[src/rtl/lc3b_types.sv]
// rtl/lc3b_types.sv - shared types for the victim cache controller
package lc3b_types;

   typedef enum logic [2:0] {
      IDLE        = 3'd0,
      WB_SETUP    = 3'd1,
      WB          = 3'd2,
      FETCH_SETUP = 3'd3,
      FETCH       = 3'd4
   } vc_ctrl_state_t;

endpackage

[src/rtl/sat_counter.sv]
// rtl/sat_counter.sv - saturating event counter, holds at all-ones
module sat_counter #(
   parameter int width = 16
) (
   input  logic             clk,
   input  logic             rst,
   input  logic             inc,
   output logic [width-1:0] count
);

   logic [width-1:0] count_q;
   logic [width-1:0] count_d;

   always_comb begin
      count_d = count_q;
      if (inc && (count_q != {width{1'b1}})) begin
         count_d = count_q + {{(width-1){1'b0}}, 1'b1};
      end
   end

   always_ff @(posedge clk) begin
      if (rst) begin
         count_q <= '0;
      end else begin
         count_q <= count_d;
      end
   end

   assign count = count_q;

endmodule

[src/rtl/victimcache_control.sv]
// rtl/victimcache_control.sv - victim cache fill/writeback sequencer with event counters
module victimcache_control
   import lc3b_types::*;
#(
   parameter int CNT_WIDTH = 16
) (
   input  logic                 clk,
   input  logic                 rst,
   input  logic                 mem_read,
   input  logic                 mem_write,
   input  logic                 mem_wdirty,
   input  logic                 hit,
   input  logic                 evict,
   input  logic                 pmem_resp,
   output logic                 pmem_read,
   output logic                 pmem_write,
   output logic                 r_mux_sel,
   output logic                 w_mux_sel,
   output logic                 control_resp,
   output logic                 dirty,
   output logic [CNT_WIDTH-1:0] hit_count,
   output logic [CNT_WIDTH-1:0] miss_count,
   output logic [CNT_WIDTH-1:0] wb_count
);

   vc_ctrl_state_t state_q;
   vc_ctrl_state_t state_d;
   logic           hit_inc;
   logic           miss_inc;
   logic           wb_inc;

   always_ff @(posedge clk) begin
      if (rst) begin
         state_q <= IDLE;
      end else begin
         state_q <= state_d;
      end
   end

   always_comb begin
      state_d      = state_q;
      pmem_read    = 1'b0;
      pmem_write   = 1'b0;
      r_mux_sel    = 1'b0;
      w_mux_sel    = 1'b0;
      control_resp = 1'b0;
      dirty        = mem_wdirty;
      hit_inc      = 1'b0;
      miss_inc     = 1'b0;
      wb_inc       = 1'b0;

      unique case (state_q)
         IDLE: begin
            // A write-in masks any concurrent read; the read is retried by L2.
            if (mem_write) begin
               if (evict) begin
                  state_d = WB_SETUP;
                  wb_inc  = 1'b1;
               end else if (hit) begin
                  hit_inc = 1'b1;
               end
            end else if (mem_read) begin
               if (!hit) begin
                  state_d  = FETCH_SETUP;
                  miss_inc = 1'b1;
               end else if (!evict) begin
                  hit_inc = 1'b1;
               end
            end
         end
         WB_SETUP: begin
            w_mux_sel = 1'b1;
            state_d   = WB;
         end
         WB: begin
            w_mux_sel  = 1'b1;
            pmem_write = 1'b1;
            if (pmem_resp) begin
               state_d = IDLE;
            end
         end
         FETCH_SETUP: begin
            state_d = FETCH;
         end
         FETCH: begin
            pmem_read    = 1'b1;
            r_mux_sel    = 1'b1;
            control_resp = pmem_resp;
            if (pmem_resp) begin
               state_d = IDLE;
            end
         end
         default: begin
            state_d = IDLE;
         end
      endcase
   end

   sat_counter #(.width(CNT_WIDTH)) u_hit_cnt (
      .clk   (clk),
      .rst   (rst),
      .inc   (hit_inc),
      .count (hit_count)
   );

   sat_counter #(.width(CNT_WIDTH)) u_miss_cnt (
      .clk   (clk),
      .rst   (rst),
      .inc   (miss_inc),
      .count (miss_count)
   );

   sat_counter #(.width(CNT_WIDTH)) u_wb_cnt (
      .clk   (clk),
      .rst   (rst),
      .inc   (wb_inc),
      .count (wb_count)
   );

endmodule

[config.mk]
export PLATFORM = ihp-sg13g2
export DESIGN_NAME = victimcache_control
export DESIGN_NICKNAME = d
export VERILOG_FILES = /design/src/rtl/lc3b_types.sv /design/src/rtl/sat_counter.sv /design/src/rtl/victimcache_control.sv
export SDC_FILE = /design/constraint.sdc
export NUM_CORES = 1
export LEC_CHECK = 0
export BUFFER_PORTS_ARGS = -buffer_cell sg13g2_buf_2
export CELL_PAD_IN_SITES_DETAIL_PLACEMENT = 0
export CELL_PAD_IN_SITES_GLOBAL_PLACEMENT = 1
export CORE_MARGIN = 24
export CORE_UTILIZATION = 45
export CTS_BUF_LIST = sg13g2_buf_2
export DETAILED_ROUTE_END_ITERATION = 8
export MAX_ROUTING_LAYER = Metal4
export PLACE_DENSITY_LB_ADDON = 0.1
export REMOVE_ABC_BUFFERS = 1
export SKIP_CTS_REPAIR_TIMING = 1
export SYNTH_ARGS = -nofsm -noshare
export SYNTH_HDL_FRONTEND = slang
export SYNTH_SLANG_ARGS = --single-unit
[constraint.sdc]
create_clock -name clk -period 1.7 [get_ports clk]
set_clock_uncertainty 0.15 [all_clocks]
set_input_delay 0 -clock clk [delete_from_list [all_inputs] [get_ports clk]]
set_output_delay 0 -clock clk [all_outputs]
set_load 0.01 [all_outputs]
==> results of run 1 <==
-- routing by layer --
metal | track usage [%] | up-vias
Metal1 | - | 1495
Metal2 | 15.08 | 1222
Metal5 | - | -
Metal4 | 0.1306 | 0
Metal3 | 9.478 | 70
-- worst max-delay path, delay by kind of cell (launching register included) --
kind | cells | cell delay, ns
compound gates | 1 | 0.18
flops | 1 | 0.25
simple gates | 3 | 0.84
-- logic make-up after synthesis --
kind of cell / Yosys count
mux: 15
buf+inv: 42
compound gates: 50
other cells: 1
flops: 51
simple gates: 185
-- how the worst min path moves through the flow --
stage	end	slack, ns	cells past startpoint
after floorplan	dirty	-0.15	0
after global placement	dirty	-0.15	0
after detailed placement	dirty	-0.15	0
after CTS	state_q[2]$_SDFFE_PP0P_	-0.21	3
after global routing	state_q[2]$_SDFFE_PP0P_	0.14	4
final	u_hit_cnt.count[7]$_SDFFE_PP0P_	0.16	2
-- metrics by stage --
step	area (um2)	hold slack [ns]	power [W]
final	6499	0.1603	0.002102
after floorplan	5594	-0.1500	0.001708
after global placement	6260	-0.1500	0.001755
after CTS	6369	-0.2094	0.002104
after detailed placement	6260	-0.1500	0.001757
after global routing	6499	0.1422	0.002174
-- registers in the layout, indices dropped and copies added (netlist names) --
| signal | flops |
|---|---|
| state_q | 3 |
| u_hit_cnt.count | 16 |
| u_miss_cnt.count | 16 |
| u_wb_cnt.count | 16 |
-- area by class of cell --
| type | count | area, um2 |
|---|---|---|
| Clock inverter | 5 | 27.22 |
| Timing Repair Buffer | 85 | 796.5 |
| Tie cell | 51 | 370.1 |
| Sequential cell | 51 | 2498 |
| Fill cell | 695 | 5033 |
| Clock buffer | 9 | 81.65 |
| Multi-Input combinational cell | 250 | 2573 |
| Inverter | 28 | 152.4 |
-- cell usage after synthesis, types with 5 or more instances --
library cell  number  area [um2]
a21oi_1           24       217.7
a221oi_1          12       174.2
and2_1             7       63.50
and3_1             7       88.91
and4_1             6       87.09
buf_1             10       72.58
dfrbpq_1          51        2498
inv_1             28       152.4
mux2_1            15       272.2
nand2_1           12       87.09
nand2b_1           5       45.36
nand3_1           15       136.1
nand4_1           20       217.7
nor2_1            41       297.6
nor2b_1           14       127.0
nor3_1            31       281.2
nor4_1            12       130.6
o21ai_1           13       117.9
or2_1              5       45.36
-- power groups by stage --
stage	combinational (W)	clock (W)	sequential [W]
2_1_floorplan	0.0000487	0	0.00166
3_3_place_gp	0.0000957	0	0.00166
3_5_place_dp	0.0000962	0	0.00166
4_1_cts	0.0000966	0.000386	0.00162
5_1_grt	0.000125	0.000431	0.00162
6_report	0.000110	0.000368	0.00162
==> run summary, run 1 <==
total number of vias -> 2,787
period utilization -> 90.61%
Psw -> 0.0003311 W
Least-Margin Pin Slew -> 0.4153 ns
pins over their fanout limit -> 0
CTS tree -> done
maximum VDD drop -> 0.003078 V
hold crit path type -> reg2reg
final setup fails -> 0
Overall Global Routing Usage -> 8.341%
CP peak stage delay -> 0.39 ns
initial antenna violation count -> 0
Vias/cell -> 5.818
synthesized-area fraction occupied by xor and xnor cells -> 0%
IO buf count -> 59
Die W -> 157.1 um
Routed Antenna Nets -> 0
CP startpoint kind -> register
Hold Fails Final Rpt -> 0
CORE AREA -> 11,530 um2
die height -> 157.1 um
CP startpoint -> state_q[0]$_SDFFE_PP0P_
Slowest cell on crit path -> nor4_2
drt first pass iters -> 4
Slew Viols, Final -> 0
WL per Instance -> 22.93 um
# Taps -> 0
H-tree Lvls -> 3
Crit. End Element -> register
Metal3 wire length -> 4.859 mm
worst skew pair latency -> 0.26 ns
gr ovfl total -> 0
largest net degree at the start of global routing -> 9
commonest cells after routing, fill and taps aside -> buf_2, dfrbpq_1, tiehi
Initial Util -> 46.48%
final WL -> 10.99 mm
Root Driver -> buf_2
clock sink count -> 51
dpl cells -> 457
WP data arrival -> 1.52 ns
Setup crit end -> u_miss_cnt.count[14]$_SDFFE_PP0P_
hold path start -> u_hit_cnt.count[7]$_SDFFE_PP0P_
Syn Inst Count -> 344
worst path cell trace -> or3_1 > nor4_2 > nand4_1 > a221oi_1
DRT Metal2 WL -> 5.761 mm
Ant. Diodes -> 0
max cap viols -> 0
setup_tns -> 0 ns
post-synthesis mux area share -> 5.078%
combinational power share -> 5.2%
post-synthesis compound-gate area fraction -> 9.749%
detailed-route DRC error count -> 0
CP required -> 1.68 ns
minimum clock period -> 1.540 ns
DPL Wire Length -> 8.553 mm
Clk pwr share -> 17.5%
area growth from synthesis to layout -> 21.26%
post-synthesis sequential area ratio -> 46.61%
DIE AREA -> 24,690 um2
wire length on Metal4 -> 364 um
cells on worst reg2reg path -> 4
simple-gate share of the synthesized area -> 33.18%
Reg2Reg Capture Point -> u_miss_cnt.count[14]$_SDFFE_PP0P_
GP Congestion -> 0.5990
mapped cell area -> 5360 um2
Avg Inst Size Synth -> 15.58 um2
Slew HR -> 83.44%
Synth cell types -> 29
largest family of logic cells by synthesized area -> simple AND/OR/NAND/NOR gates
TritonCTS Buffers -> 9
vias in the first global route -> 2,864
Starting DRT DRC Count -> 298
Final Core Density -> 56.36%
R2R Path Start -> state_q[0]$_SDFFE_PP0P_
LEAKAGE -> 330.5 nW
worst-case clock buffer depth -> 2
first-pass GRT wire length -> 17.13 mm
Setup WS pre-CTS -> 0.1659 ns
DR top layer -> Metal4
I/O pin count -> 62
outcome -> finished, final reports clean
Reg clk slew, reported paths -> 0.08 ns
Synth Warn # -> 1
Yosys reg bits -> 51
kind of critical path -> reg2reg
Final nets -> 484
share of layout cells above drive strength 1 -> 15.66%
worst setup margin -> 0.1597 ns
Reg2Reg Setup Slack -> 0.16 ns
switching share of power -> 15.75%
fin cells -> 479
RSZ-0062 raised after global routing -> false
Power Density -> 323.4 nW/um2
Critical Path Fanout Max -> 8
Seq pwr share -> 77.2%
P_int -> 0.001771 W
max frequency -> 649.2 MHz
Most used DFF post-synth -> dfrbpq_1
commonest non-fill, non-tap cell in the layout -> buf_2
Cell Rows -> 28
Note: power is estimated with default switching activity, not from simulation.
==> run 2: changes to the inputs <==
--- a/config.mk
+++ b/config.mk
@@ -12,4 +12,5 @@
 export CORE_UTILIZATION = 45
 export CTS_BUF_LIST = sg13g2_buf_2
+export CTS_CLUSTER_DIAMETER = 150
 export DETAILED_ROUTE_END_ITERATION = 8
 export MAX_ROUTING_LAYER = Metal4
==> constraint.sdc (replaced) <==
create_clock -name clk -period 1.7 [get_ports clk]
set_clock_uncertainty 0.15 [all_clocks]
set_input_delay 0.17 -clock clk [delete_from_list [all_inputs] [get_ports clk]]
set_output_delay 0.17 -clock clk [all_outputs]
set_load 0.01 [all_outputs]
==> run summary, run 2 (synthesized netlist as in run 1, its figures left out) <==
Hold Fails Final Rpt -> 0
GP Congestion -> 0.6016
initial antenna violation count -> 0
Overall Global Routing Usage -> 8.296%
maximum VDD drop -> 0.002836 V
Routed Antenna Nets -> 0
setup_tns -> 0 ns
max frequency -> 658.5 MHz
drt first pass iters -> 4
final WL -> 10.65 mm
CTS tree -> done
commonest non-fill, non-tap cell in the layout -> buf_2
Slew Viols, Final -> 0
vias in the first global route -> 2,773
Root Driver -> buf_2
RSZ-0062 raised after global routing -> false
Critical Path Fanout Max -> 8
Reg clk slew, reported paths -> 0.08 ns
hold path start -> hit
max cap viols -> 0
Vias/cell -> 5.829
Ant. Diodes -> 0
Die W -> 157.1 um
CORE AREA -> 11,530 um2
Reg2Reg Setup Slack -> 0.18 ns
Least-Margin Pin Slew -> 0.3567 ns
final setup fails -> 0
WP data arrival -> 1.52 ns
first-pass GRT wire length -> 16.94 mm
worst skew pair latency -> 0.27 ns
Reg2Reg Capture Point -> u_hit_cnt.count[12]$_SDFFE_PP0P_
LEAKAGE -> 338.3 nW
Cell Rows -> 28
gr ovfl total -> 0
TritonCTS Buffers -> 9
outcome -> finished, final reports clean
cells on worst reg2reg path -> 4
kind of critical path -> reg2reg
fin cells -> 473
DP Area -> 6252 um2
WL per Instance -> 22.52 um
largest net degree at the start of global routing -> 9
dpl cells -> 456
Slew HR -> 85.77%
R2R Path Start -> state_q[0]$_SDFFE_PP0P_
clock sink count -> 51
IO buf count -> 59
Crit. End Element -> register
CP startpoint kind -> register
Starting DRT DRC Count -> 158
Pwr Total -> 0.002101 W
CP required -> 1.71 ns
Hold Path Sink -> state_q[0]$_SDFFE_PP0P_
worst-case clock buffer depth -> 2
Power Density -> 327.8 nW/um2
I/O pin count -> 62
Design Area, Final -> 6410 um2
period utilization -> 89.33%
DPL Wire Length -> 8.526 mm
minimum clock period -> 1.519 ns
worst hold path depth -> 4
hold crit path type -> in2reg
die height -> 157.1 um
Initial Util -> 46.48%
area growth from synthesis to layout -> 19.60%
# Taps -> 0
pins over their fanout limit -> 0
DIE AREA -> 24,690 um2
Final nets -> 478
commonest cells after routing, fill and taps aside -> buf_2, dfrbpq_1, tiehi
total number of vias -> 2,757
H-tree Lvls -> 3
detailed-route DRC error count -> 0
fill count -> 673
share of layout cells above drive strength 1 -> 15.86%
Final Core Density -> 55.59%
==> run 2: how the worst max path moves through the flow <==
stage	to	start	slack, ns
finish	u_hit_cnt.count[12]$_SDFFE_PP0P_	state_q[0]$_SDFFE_PP0P_	0.18
global route	u_hit_cnt.count[12]$_SDFFE_PP0P_	state_q[0]$_SDFFE_PP0P_	0.007
CTS	u_hit_cnt.count[12]$_SDFFE_PP0P_	state_q[0]$_SDFFE_PP0P_	0.18
detailed placement	u_hit_cnt.count[12]$_SDFFE_PP0P_	state_q[0]$_SDFFE_PP0P_	0.21
global placement	u_miss_cnt.count[14]$_SDFFE_PP0P_	state_q[0]$_SDFFE_PP0P_	0.26
floorplan	u_hit_cnt.count[12]$_SDFFE_PP0P_	u_hit_cnt.count[5]$_SDFFE_PP0P_	0.28
==> run 2: worst max-delay path: stages, from the launching register on <==
cell,delay [ns]
dfrbpq_1,0.25
nor3_2,0.24
nand4_1,0.35
nor4_1,0.21
mux2_1,0.20
==> run 2: per-stage QoR <==
| stage | hold WS [ns] | worst slack, ns |
|---|---|---|
| floorplan | 0.07272 | 0.2804 |
| global placement | 0.1421 | 0.2593 |
| detailed placement | 0.1460 | 0.2109 |
| CTS | -0.03392 | 0.1796 |
| global route | 0.01245 | 0.007157 |
| finish | 0.03003 | 0.1815 |
==> run 2: where the power goes <==
part           switching (W)  internal [W]
sequential        0.00000906       0.00161
combinational      0.0000654     0.0000347
clock               0.000264      0.000115
==> run 2: final cells by class <==
class | count | area, um2 | area share (%)
multi-input cells | 250 | 2573 | 40.14
flip-flops and latches | 51 | 2498 | 38.98
repair buffers | 79 | 707.6 | 11.04
tie cells | 51 | 370.1 | 5.774
inverters | 28 | 152.4 | 2.378
clock buffers | 9 | 81.65 | 1.274
clock inverters | 5 | 27.22 | 0.4246
==> run 2: metal layers <==
layer,vias up,wire (um),track usage [%]
Metal1,1483,-,-
Metal2,1219,5606,15.04
Metal3,55,4753,9.435
Metal4,0,291,0.07465
Metal5,-,0,-
